$ cat config.mk
export PLATFORM = asap7
export DESIGN_NAME = datmem_arbiter
export DESIGN_NICKNAME = d
export VERILOG_FILES = /design/src/rtl/datmem_arb_pkg.sv /design/src/rtl/datmem_arb_pick.sv /design/src/rtl/datmem_arbiter.sv
export SDC_FILE = /design/constraint.sdc
export NUM_CORES = 1
export LEC_CHECK = 0
export BUFFER_PORTS_ARGS = -buffer_cell BUFx3_ASAP7_75t_R
export CORE_ASPECT_RATIO = 1.4
export CORE_MARGIN = 1
export CORE_UTILIZATION = 40
export CORNER = BC
export DETAILED_ROUTE_END_ITERATION = 7
export PLACE_DENSITY = 0.92
export SYNTH_ARGS = -nofsm -noshare
export SYNTH_HDL_FRONTEND = slang
export SYNTH_SLANG_ARGS = --single-unit
$ cat constraint.sdc
# times in ps, capacitances in fF
create_clock -name Clk -period 220 [get_ports Clk]
set_input_delay 22 -clock Clk [delete_from_list [all_inputs] [get_ports Clk]]
set_output_delay 22 -clock Clk [all_outputs]
set_load 1 [all_outputs]
$ cat src/rtl/datmem_arb_pkg.sv
// Shared types and default sizes for the Datmem arbiter.
package datmem_arb_pkg;

    localparam int DEF_AWIDTH  = 32;
    localparam int DEF_ALENGTH = 128;

    typedef enum logic [1:0] {IDLE, ACCESS, DONE} arb_state_t;
    typedef enum logic {PORT_A, PORT_B} port_id_t;

endpackage

$ cat src/rtl/datmem_arb_pick.sv
// Combinational tie-break between the two requesters.
// DATMEM_ARB_RR_EN defined: round-robin against the last granted port.
// DATMEM_ARB_RR_EN undefined: fixed priority, port A wins every tie.
import datmem_arb_pkg::*;

module datmem_arb_pick (
    input  logic     req_a,
    input  logic     req_b,
`ifdef DATMEM_ARB_RR_EN
    input  port_id_t last_gnt,
`endif
    output port_id_t winner
);

    // Winner selection; the result only matters when at least one request is up.
    always_comb begin
        winner = PORT_A;
`ifdef DATMEM_ARB_RR_EN
        if (req_a && req_b) begin
            winner = (last_gnt == PORT_A) ? PORT_B : PORT_A;
        end else if (!req_a && req_b) begin
            winner = PORT_B;
        end
`else
        if (!req_a && req_b) begin
            winner = PORT_B;
        end
`endif
    end

endmodule

$ cat src/rtl/datmem_arbiter.sv
// Two-port arbiter in front of the single-port Datmem.
// Each grant walks IDLE -> ACCESS -> DONE; Datmem is driven only in ACCESS.
// Writes to word 0 and to out-of-range words are dropped and flagged on Err.
// Optional macro DATMEM_ARB_RR_EN selects round-robin tie-break (default: A priority).
import datmem_arb_pkg::*;

module datmem_arbiter #(
    parameter int AWIDTH  = DEF_AWIDTH,
    parameter int ALENGTH = DEF_ALENGTH
) (
    input  logic              Clk,
    input  logic              Rst_n,
    input  logic              ReqA,
    input  logic              WeA,
    input  logic [AWIDTH-1:0] AddrA,
    input  logic [AWIDTH-1:0] WDatA,
    output logic              AckA,
    output logic              ErrA,
    input  logic              ReqB,
    input  logic              WeB,
    input  logic [AWIDTH-1:0] AddrB,
    input  logic [AWIDTH-1:0] WDatB,
    output logic              AckB,
    output logic              ErrB,
    output logic [AWIDTH-1:0] RDat,
    output logic              WE2,
    output logic [AWIDTH-1:0] Addr,
    output logic [AWIDTH-1:0] WriDat,
    input  logic [AWIDTH-1:0] ReaDat
);

    arb_state_t        state_reg, state_next;
    port_id_t          gnt_reg, gnt_next;
    port_id_t          winner;
    logic              ack_a_reg, ack_a_next, err_a_reg, err_a_next;
    logic              ack_b_reg, ack_b_next, err_b_reg, err_b_next;
    logic [AWIDTH-1:0] rdat_reg, rdat_next;

    logic              sel_we;
    logic [AWIDTH-1:0] sel_addr, sel_wdat;
    logic              in_range, is_zero, wr_ok, err_now;

`ifdef DATMEM_ARB_RR_EN
    port_id_t          last_gnt_reg, last_gnt_next;

    datmem_arb_pick u_pick (
        .req_a    (ReqA),
        .req_b    (ReqB),
        .last_gnt (last_gnt_reg),
        .winner   (winner)
    );
`else
    datmem_arb_pick u_pick (
        .req_a    (ReqA),
        .req_b    (ReqB),
        .winner   (winner)
    );
`endif

    // Route the granted port's request fields and classify its address.
    assign sel_we   = (gnt_reg == PORT_A) ? WeA   : WeB;
    assign sel_addr = (gnt_reg == PORT_A) ? AddrA : AddrB;
    assign sel_wdat = (gnt_reg == PORT_A) ? WDatA : WDatB;
    assign in_range = (sel_addr < AWIDTH'(ALENGTH));
    assign is_zero  = (sel_addr == '0);
    assign wr_ok    = sel_we && !is_zero && in_range;
    assign err_now  = sel_we ? (is_zero || !in_range) : !in_range;

    // Next-state, completion flags and Datmem drive; Datmem sees the access only in ACCESS.
    always_comb begin
        state_next = state_reg;
        gnt_next   = gnt_reg;
        ack_a_next = 1'b0;
        ack_b_next = 1'b0;
        err_a_next = 1'b0;
        err_b_next = 1'b0;
        rdat_next  = rdat_reg;
        WE2        = 1'b0;
        Addr       = '0;
        WriDat     = '0;
`ifdef DATMEM_ARB_RR_EN
        last_gnt_next = last_gnt_reg;
`endif
        case (state_reg)
            IDLE: begin
                if (ReqA || ReqB) begin
                    gnt_next   = winner;
                    state_next = ACCESS;
`ifdef DATMEM_ARB_RR_EN
                    last_gnt_next = winner;
`endif
                end
            end
            ACCESS: begin
                Addr       = sel_addr;
                WriDat     = sel_wdat;
                // Rst_n gating keeps a reset that lands mid-access from writing.
                WE2        = wr_ok && Rst_n;
                rdat_next  = (in_range && !is_zero) ? ReaDat : '0;
                if (gnt_reg == PORT_A) begin
                    ack_a_next = 1'b1;
                    err_a_next = err_now;
                end else begin
                    ack_b_next = 1'b1;
                    err_b_next = err_now;
                end
                state_next = DONE;
            end
            DONE: begin
                state_next = IDLE;
            end
            default: begin
                state_next = IDLE;
            end
        endcase
    end

    // State and output registers with synchronous active-low reset.
    always_ff @(posedge Clk) begin
        if (!Rst_n) begin
            state_reg <= IDLE;
            gnt_reg   <= PORT_B;
            ack_a_reg <= 1'b0;
            ack_b_reg <= 1'b0;
            err_a_reg <= 1'b0;
            err_b_reg <= 1'b0;
            rdat_reg  <= '0;
`ifdef DATMEM_ARB_RR_EN
            last_gnt_reg <= PORT_B;
`endif
        end else begin
            state_reg <= state_next;
            gnt_reg   <= gnt_next;
            ack_a_reg <= ack_a_next;
            ack_b_reg <= ack_b_next;
            err_a_reg <= err_a_next;
            err_b_reg <= err_b_next;
            rdat_reg  <= rdat_next;
`ifdef DATMEM_ARB_RR_EN
            last_gnt_reg <= last_gnt_next;
`endif
        end
    end

    assign AckA = ack_a_reg;
    assign AckB = ack_b_reg;
    assign ErrA = err_a_reg;
    assign ErrB = err_b_reg;
    assign RDat = rdat_reg;

endmodule

==> results of run 1 <==
## layout make-up
| cell class | count | area [um2] | area share, % |
|---|---|---|---|
| Clock buffer | 7 | 0.8602 | 1.200 |
| Clock inverter | 1 | 0.07290 | 0.1017 |
| Inverter | 39 | 1.735 | 2.421 |
| Multi-Input combinational cell | 271 | 25.82 | 36.03 |
| Sequential cell | 39 | 11.37 | 15.87 |
| Tap cell | 88 | 2.566 | 3.581 |
| Timing Repair Buffer | 327 | 29.23 | 40.79 |
## stage by stage
stage          util, %  cells  TNS [ps]  hold WS (ps)  total power [W]
3_5_place_dp     65.46    720         0         35.67        0.0006138
3_3_place_gp     65.46    720         0         35.53        0.0006106
4_1_cts          69.63    767    -345.6         1.662        0.0008152
6_report         70.70    772    -521.7         1.122        0.0008197
2_1_floorplan        -    381         0         24.62        0.0004562
5_1_grt          70.70    772    -930.4        0.2332        0.0008409
## critical path, delay by kind of cell (launching register included)
family	cells	cell delay (ps)
AND/OR/NAND/NOR	3	71
AO/OA/AOI/OAI	2	25
buffers and inverters	3	48
flip-flops	1	39
## per-layer routing
metal,vias to the layer above,global-route usage [%],wire (um)
M6,0,0,0
M3,430,23.83,710
M4,136,8.633,252
M5,2,4.778,115
M7,-,0,0
M1,1901,-,-
M2,2320,20.57,451
## final timing paths
kind                                              end  slack [ps]  depth (start not counted)
worst min register to register  RDat[24]$_SDFFE_PN0P_          47                          2
worst max-delay path                              WE2         -28                          8
worst min-delay path            RDat[10]$_SDFFE_PN0P_           1                          3
worst max register to register  RDat[21]$_SDFFE_PN0P_          -4                         10
## cells in the mapped netlist (all sizes together)
cell	n	area share [%]
AND2	133	28
AO21	64	14
DFFHQN	39	28
INV	39	4.1
AO32	33	9.3
BUF	32	6.4
OA21	9	2.2
OR5	9	2.5
OR4	8	2.0
NAND2	4	0.85
AND3	3	0.64
OR2	2	0.42
AO222	1	0.42
AOI211	1	0.42
NOR2	1	0.21
NOR3	1	0.71
OAI21	1	0.28
OR3	1	0.21
## cell families after synthesis
family	count (synthesis)	share of synthesized area (%)
buf+inv	71	10.52
flops	39	27.53
compound gates	109	26.23
simple gates	162	35.72
## where the power goes
group          total, W  internal [W]  leakage (nW)  switching [W]
Clock          0.000189     0.0000983         0.745      0.0000904
Sequential     0.000271      0.000270          6.40     0.00000171
Combinational  0.000360      0.000232          47.0       0.000128
Total          0.000820      0.000600          54.2       0.000220
## repair_timing
action                                  CTS  global route
endpoints found under the setup margin   60            70
setup buffers                             6             3
cloned                                    0             3
pin swaps                                 4            19
hold endpoints to repair                 33             0
resized for setup                         7            12
hold buffers                             33             0
==> flow_summary_export.csv, run 1 <==
group,metric,value,unit
outcome,status,"complete, but fails checks",
outcome,violations,"negative setup slack",
global_route,grt_pass1_vias,4762,
synthesis,yosysSeqAreaShare,27.53,%
worst_setup_path,crit_arrival,226,ps
layout,layout-drive-gt1-share,70.47,%
sta,hold_viol_final,0,
layout,area_growth,73.49,%
sta,skew,1.543,ps
placement,numPortBuffers,266,
sta,tightest_slew,52.85,ps
clock_tree,cts_tree,"done",
die,die-area,148.5,um2
worst_setup_path,cp-start-kind,"flop",
clock_tree,clk_pin_slew,18,ps
placement,gp_congestion,0.6060,
die,coreArea,101.4,um2
detailed_routing,postRouteAntennaNets,0,
pwr,ir_drop,3.098,mV
layout,fin_area,71.66,um2
synthesis,ys_ff_latch,39,
die,dieWidth,10.59,um
placement,dp_hpwl,1247,um
clock_tree,cts_sinks,39,
detailed_routing,wl_per_cell,1.983,um
synthesis,yosysWarningCount,1,
sta,finalCriticalPeriod,247.8,ps
sta,post-route-period-util,112.6,%
global_route,gr-usage-all-layers,11.80,%
die,ioPinCount,267,
sta,rsz0062_at_grt,"true",
placement,placed_area,66.35,um2
pwr,cellPowerDensity,11440,nW/um2
worst_setup_path,cp_common_cell,"BUFx6f",
detailed_routing,vias,4789,
sta,fin_ws,-27.80,ps
global_route,grt_start_max_net_pins,36,
sta,setup_viol,52,
synthesis,syn_nets,547,
worst_setup_path,max_stage_delay,39,ps
global_route,grt_pass1_wl,2246,um
worst_setup_path,critPathMaxFanout,8,
detailed_routing,firstDrtPassIters,4,
global_route,grt.overflow.total,0,
layout,largest_register_ffs,32,
clock_tree,cts_buffers,5,
worst_setup_path,path_class,"reg2out",
detailed_routing,route.detailed.drc,0,
layout,fillers,451,
detailed_routing,routed_wl,1531,um
job,maxCapViolCount,0,
pwr,p_leak,54.17,nW
layout,nets,849,
worst_setup_path,startpoint,"gnt_reg$_SDFFE_PN1P_",
die,die_y,14.02,um
worst_hold_path,hp-start,"ReaDat[10]",
clock_tree,clock_latency,41,ps
worst_setup_path,path_cells,"BUFx6f > BUFx6f > OR5x1 > OA21x2 > OR4x1 > OR2x2 > AOI211x1 > BUFx3",
worst_setup_path,r2r_start,"gnt_reg$_SDFFE_PN1P_",
worst_setup_path,slowest_stage,"DFFHQNx1",
synthesis,synth_area,41.31,um2
synthesis,synth.distinct_cells,20,
clock_tree,clock_path_buffers,2,
sta,slew_violations,0,
layout,final_cell_mix,"282 x BUFx3, 129 x AND2x2, 64 x AO21x1",
clock_tree,cts_root_buffer,"BUFx4",
worst_setup_path,required,198,ps
die,initial_core_util,40.75,%
detailed_routing,drtIter0Drc,129,
die,rows,44,
synthesis,synthCells,381,
layout,layout_commonest_cell,"BUFx3",
detailed_routing,vias_per_cell,6.203,
worst_setup_path,end_kind,"output pin",
synthesis,avgSynthCellArea,0.1084,um2
layout,antennaDiodeCount,0,
clock_tree,h-tree-depth,2,
sta,relSlewSlack,83.48,%
sta,max_freq,4036,MHz
worst_hold_path,hp-class,"in2reg",
placement,place_ws,4.759,ps
No activity file was read; power rests on OpenSTA's default activity.
==> run 2: changes to the inputs <==
--- a/config.mk
+++ b/config.mk
@@ -11,7 +11,7 @@
 export CORE_UTILIZATION = 40
 export CORNER = BC
 export DETAILED_ROUTE_END_ITERATION = 7
-export PLACE_DENSITY = 0.92
+export PLACE_DENSITY = 0.79
 export SYNTH_ARGS = -nofsm -noshare
 export SYNTH_HDL_FRONTEND = slang
 export SYNTH_SLANG_ARGS = --single-unit
==> run 2 against run 1 <==
  * Fmax down 0.67%
  * Wire length down 5.4%
  * Non-clock buffer count rose by 6
  * Via count grew 0.35%
  * Clock skew up 0.54 ps
  * Sequential power about the same
  * The flow still finishes with violations (negative setup slack)
  * Critical path depth shrank 1
  * Die area unchanged
  * Clock power is 19% lower
  * Largest power group unchanged
  * Combinational power rose by 6.9%
  * Sequential cell count stayed put
==> flow_summary_export.csv, run 2 (synthesis results as in run 1) <==
group,metric,value,unit
outcome,status,"complete, but fails checks",
outcome,violations,"negative setup slack",
die,coreArea,101.4,um2
clock_tree,cts_buffers,5,
pwr,power,0.0008121,W
sta,max_freq,4008,MHz
placement,dp_hpwl,1137,um
global_route,grt.overflow.total,0,
pwr,ir_drop,3.232,mV
detailed_routing,postRouteAntennaNets,0,
worst_setup_path,cp_num_buf_inv,2,
worst_setup_path,end_kind,"output pin",
worst_setup_path,path_cells,"BUFx6f > OR5x1 > OA21x2 > OR4x1 > OR2x2 > AOI211x1 > BUFx3",
layout,area_growth,76.74,%
sta,tightest_slew,93.11,ps
layout,layout-drive-gt1-share,70.87,%
clock_tree,clk_pin_slew,17,ps
clock_tree,clock_path_buffers,2,
layout,largest_register_ffs,32,
clock_tree,h-tree-depth,2,
global_route,gr-usage-all-layers,11.49,%
layout,finish.utilization,72.02,%
worst_setup_path,cp-start-kind,"flop",
global_route,grt_start_max_net_pins,65,
die,rows,44,
sta,fin_ws,-29.48,ps
worst_setup_path,slowest_stage,"DFFHQNx2",
worst_setup_path,path_class,"reg2out",
layout,layout_commonest_cell,"BUFx3",
detailed_routing,wl_per_cell,1.861,um
sta,finalCriticalPeriod,249.5,ps
sta,setup_viol,42,
clock_tree,cts_root_buffer,"BUFx4",
worst_hold_path,hp-class,"in2reg",
detailed_routing,vias_per_cell,6.177,
placement,placed_area,65.92,um2
global_route,grt_pass1_vias,4820,
layout,nets,855,
layout,fin_area,73.00,um2
die,initial_core_util,40.75,%
worst_setup_path,crit_family,"simple AND/OR/NAND/NOR gates",
sta,hold_viol_final,0,
worst_setup_path,critPathMaxFanout,7,
die,die_y,14.02,um
clock_tree,clock_latency,41,ps
die,ioPinCount,267,
sta,slew_violations,0,
sta,skew,2.079,ps
layout,antennaDiodeCount,0,
sta,relSlewSlack,70.90,%
die,dieWidth,10.59,um
detailed_routing,routed_wl,1448,um
detailed_routing,vias,4806,
pwr,p_leak,56.15,nW
detailed_routing,firstDrtPassIters,4,
clock_tree,cts_tree,"done",
placement,gp_congestion,0.6336,
layout,final_cell_mix,"280 x BUFx3, 133 x AND2x2, 64 x AO21x1",
detailed_routing,route.detailed.drc,0,
die,die-area,148.5,um2
pwr,cellPowerDensity,11120,nW/um2
sta,post-route-period-util,113.4,%
worst_setup_path,required,198,ps
job,maxCapViolCount,0,
global_route,grt_pass1_wl,2217,um
detailed_routing,drtIter0Drc,105,
clock_tree,cts_sinks,39,
sta,rsz0062_at_grt,"true",
placement,numPortBuffers,266,
worst_setup_path,crit_arrival,227,ps
worst_setup_path,max_stage_delay,51,ps
## run 2: changes by cell type in the layout (fill, tap and decap cells not counted), moves of 2 or more
cell / delta
AND2x2: +4
AND2x4: -4
BUFx12f: +7
BUFx3: -2
## run 2: metrics by stage
step	TNS [ps]	hold WS [ps]	cells	setup WS, ps
2_1_floorplan	0	24.62	381	18.90
4_1_cts	-251.7	1.802	773	-28.64
3_5_place_dp	0	35.70	717	5.806
5_1_grt	-615.7	1.411	778	-34.01
6_report	-457.1	2.068	778	-29.48
3_3_place_gp	0	35.53	717	6.264
## run 2: repair_timing
item,in CTS,in global routing
pin swaps,1,1
endpoints found under the setup margin,42,58
cloned,6,1
hold buffers,33,0
hold endpoints to repair,33,0
setup buffers,9,4
resized for setup,38,10
## run 2: worst paths after layout
kind	start	endpoint	slack (ps)	depth (start not counted)
worst max-delay path	gnt_reg$_SDFFE_PN1P_	WE2	-29	7
worst max register to register	gnt_reg$_SDFFE_PN1P_	RDat[3]$_SDFFE_PN0P_	5	8
worst min-delay path	ReqA	gnt_reg$_SDFFE_PN1P_	2	3
worst min register to register	state_reg[0]$_SDFFE_PN0P_	state_reg[0]$_SDFFE_PN0P_	43	1
## run 2: power breakdown
part	leakage, nW	internal, W	switching [W]
sequential	6.42	0.000270	0.00000262
clock	0.522	0.0000651	0.0000890
combinational	49.2	0.000254	0.000132
total	56.1	0.000589	0.000223
## run 2: worst min-delay path, stage by stage
cell,delay [ps]
BUFx3,10
AO32x1,16
NAND2x1,6
## run 2: routing by layer
| metal | routed length [um] | global-route usage, % | part of all wire [%] |
|---|---|---|---|
| M2 | 416 | 20.63 | 29 |
| M3 | 637 | 21.80 | 44 |
| M4 | 212 | 6.324 | 15 |
| M5 | 180 | 7.935 | 12 |
| M6 | 0 | 0 | 0 |
| M7 | 0 | 0 | 0 |
## run 2: layout make-up
type | count | area (um2)
Multi-Input combinational cell | 271 | 25.59
Clock buffer | 6 | 0.5832
Inverter | 39 | 1.779
Clock inverter | 2 | 0.1458
Sequential cell | 39 | 11.39
Tap cell | 88 | 2.566
Timing Repair Buffer | 333 | 30.95
Fill cell | 545 | 28.36
==> run 3: changes to the inputs <==
--- a/config.mk
+++ b/config.mk
@@ -8,10 +8,11 @@
 export BUFFER_PORTS_ARGS = -buffer_cell BUFx3_ASAP7_75t_R
 export CORE_ASPECT_RATIO = 1.4
 export CORE_MARGIN = 1
-export CORE_UTILIZATION = 40
+export CORE_UTILIZATION = 42
 export CORNER = BC
 export DETAILED_ROUTE_END_ITERATION = 7
-export PLACE_DENSITY = 0.79
+export PLACE_DENSITY = 0.83
 export SYNTH_ARGS = -nofsm -noshare
 export SYNTH_HDL_FRONTEND = slang
 export SYNTH_SLANG_ARGS = --single-unit
+export TNS_END_PERCENT = 50
==> run 3 against run 2 <==
  * The flow still finishes with violations (negative setup slack)
  * Worst setup slack lost 3.5 ps
  * Power rose by 3.6%
  * Utilization grew 3.8 points
  * Wire length increased by 4.8%
  * Sequential cell count stayed put
  * Highest routed layer unchanged
==> flow_summary_export.csv, run 3 (synthesis results as in run 1) <==
group,metric,value,unit
outcome,status,"complete, but fails checks",
outcome,violations,"negative setup slack",
sta,relSlewSlack,82.87,%
sta,hold_viol_final,0,
worst_setup_path,path_class,"reg2out",
worst_setup_path,crit_arrival,231,ps
placement,place_inst,715,
worst_setup_path,required,198,ps
detailed_routing,route.detailed.drc,0,
detailed_routing,routed_wl,1517,um
detailed_routing,vias,4837,
global_route,grt_start_max_net_pins,41,
sta,finalCriticalPeriod,253.0,ps
die,initial_core_util,42.78,%
clock_tree,cts_buffers,5,
worst_setup_path,critPathMaxFanout,10,
global_route,grt.overflow.total,0,
layout,nets,853,
placement,placed_area,65.92,um2
worst_hold_path,hp-class,"in2reg",
sta,fin_setup_tns,-422.5,ps
clock_tree,cts_root_buffer,"BUFx4",
clock_tree,clk_pin_slew,17,ps
detailed_routing,wl_per_cell,1.962,um
sta,slew_violations,0,
global_route,gr-usage-all-layers,12.00,%
sta,post-route-period-util,115.0,%
clock_tree,h-tree-depth,2,
sta,skew,1.785,ps
pwr,power,0.0008410,W
layout,fillers,501,
die,rows,43,
sta,tightest_slew,54.80,ps
die,dieWidth,10.38,um
layout,area_growth,77.13,%
pwr,ir_drop,3.753,mV
die,coreArea,96.55,um2
placement,gp_congestion,0.6327,
clock_tree,clock_latency,41,ps
die,ioPinCount,267,
detailed_routing,drtIter0Drc,83,
layout,largest_register_ffs,32,
layout,final_cell_mix,"278 x BUFx3, 123 x AND2x2, 64 x AO21x1",
placement,dp_hpwl,1175,um
sta,fin_hold_ws,2.590,ps
detailed_routing,firstDrtPassIters,4,
sta,rsz0062_at_grt,"true",
layout,fin_cells,773,
sta,max_freq,3952,MHz
clock_tree,cts_tree,"done",
layout,fin_area,73.16,um2
layout,antennaDiodeCount,0,
clock_tree,clock_path_buffers,2,
global_route,grt_pass1_vias,4726,
sta,setup_viol,40,
sta,fin_ws,-33.00,ps
worst_setup_path,cp-start-kind,"flop",
job,maxCapViolCount,0,
detailed_routing,postRouteAntennaNets,0,
placement,numPortBuffers,266,
global_route,grt_pass1_wl,2234,um
detailed_routing,vias_per_cell,6.257,
die,die_y,13.73,um
worst_setup_path,end_kind,"output pin",
pwr,cellPowerDensity,11500,nW/um2
layout,layout-drive-gt1-share,70.74,%
clock_tree,cts_sinks,39,
die,die-area,142.6,um2
pwr,p_leak,55.76,nW
layout,layout_commonest_cell,"BUFx3",
run 3: changes by cell type in the layout (fill, tap and decap cells not counted):
| cell | before | now |
|---|---|---|
| BUFx6f | 9 | 10 |
| INVx2 | 0 | 1 |
| BUFx12f | 10 | 8 |
| BUFx4f | 1 | 2 |
| BUFx12 | 0 | 1 |
| AND2x4 | 0 | 10 |
| AND2x2 | 133 | 123 |
| BUFx3 | 280 | 278 |
| BUFx2 | 34 | 33 |
| INVx3 | 2 | 0 |
run 3: path summary, 6_finish.rpt:
| check | startpoint | to | slack, ps | cells past startpoint |
|---|---|---|---|---|
| min | ReaDat[22] | RDat[22]$_SDFFE_PN0P_ | 3 | 3 |
| max | gnt_reg$_SDFFE_PN1P_ | WE2 | -33 | 7 |
| min reg2reg | state_reg[0]$_SDFFE_PN0P_ | state_reg[0]$_SDFFE_PN0P_ | 43 | 1 |
| max reg2reg | gnt_reg$_SDFFE_PN1P_ | RDat[20]$_SDFFE_PN0P_ | 0.08 | 8 |
run 3: layer usage:
layer / routed length, um / up-vias / track usage, %
M7: 0 / - / 0
M6: 0 / 0 / 0
M5: 160 / 0 / 7.505
M4: 210 / 173 / 6.670
M3: 692 / 438 / 23.47
M2: 454 / 2318 / 21.48
M1: - / 1908 / -
run 3: report_power, final:
part           total [W]  switching, W  internal [W]
combinational   0.000388      0.000136      0.000252
clock           0.000180     0.0000840     0.0000960
sequential      0.000273    0.00000274      0.000270
total           0.000841      0.000223      0.000618
run 3: cell type report:
type                    instances  area [um2]  share of cell area [%]
flip-flops and latches         39       11.39                   15.56
repair buffers                330       30.40                   41.55
inverters                      39       1.779                   2.431
repair inverters                1     0.05832                 0.07971
clock buffers                   7      0.8602                   1.176
well taps                      86       2.508                   3.428
multi-input cells             271       26.17                   35.77
run 3: per-stage QoR:
step	setup WS, ps	utilization [%]
after floorplan	18.90	-
after global placement	8.859	68.27
after detailed placement	6.478	68.27
after CTS	-32.99	71.96
after global routing	-38.98	75.78
final	-33.00	75.78
run 3: timing repair:
| action | 4_1_cts | 5_1_grt |
|---|---|---|
| resized for setup | 9 | 41 |
| endpoints found under the hold margin | 33 | 0 |
| setup buffers | 1 | 7 |
| hold buffers | 33 | 0 |
| pin swaps | 2 | 21 |
| cloned | 0 | 10 |
| endpoints found under the setup margin | 40 | 60 |
run 3: critical path, cell delays in order, from the launching register on:
cell and delay [ps]:
DFFHQNx2 51, BUFx6f 18, INVx6 7, OR5x1 26, AO222x2 37, OR2x2 22, AOI211x1 11, BUFx3 16
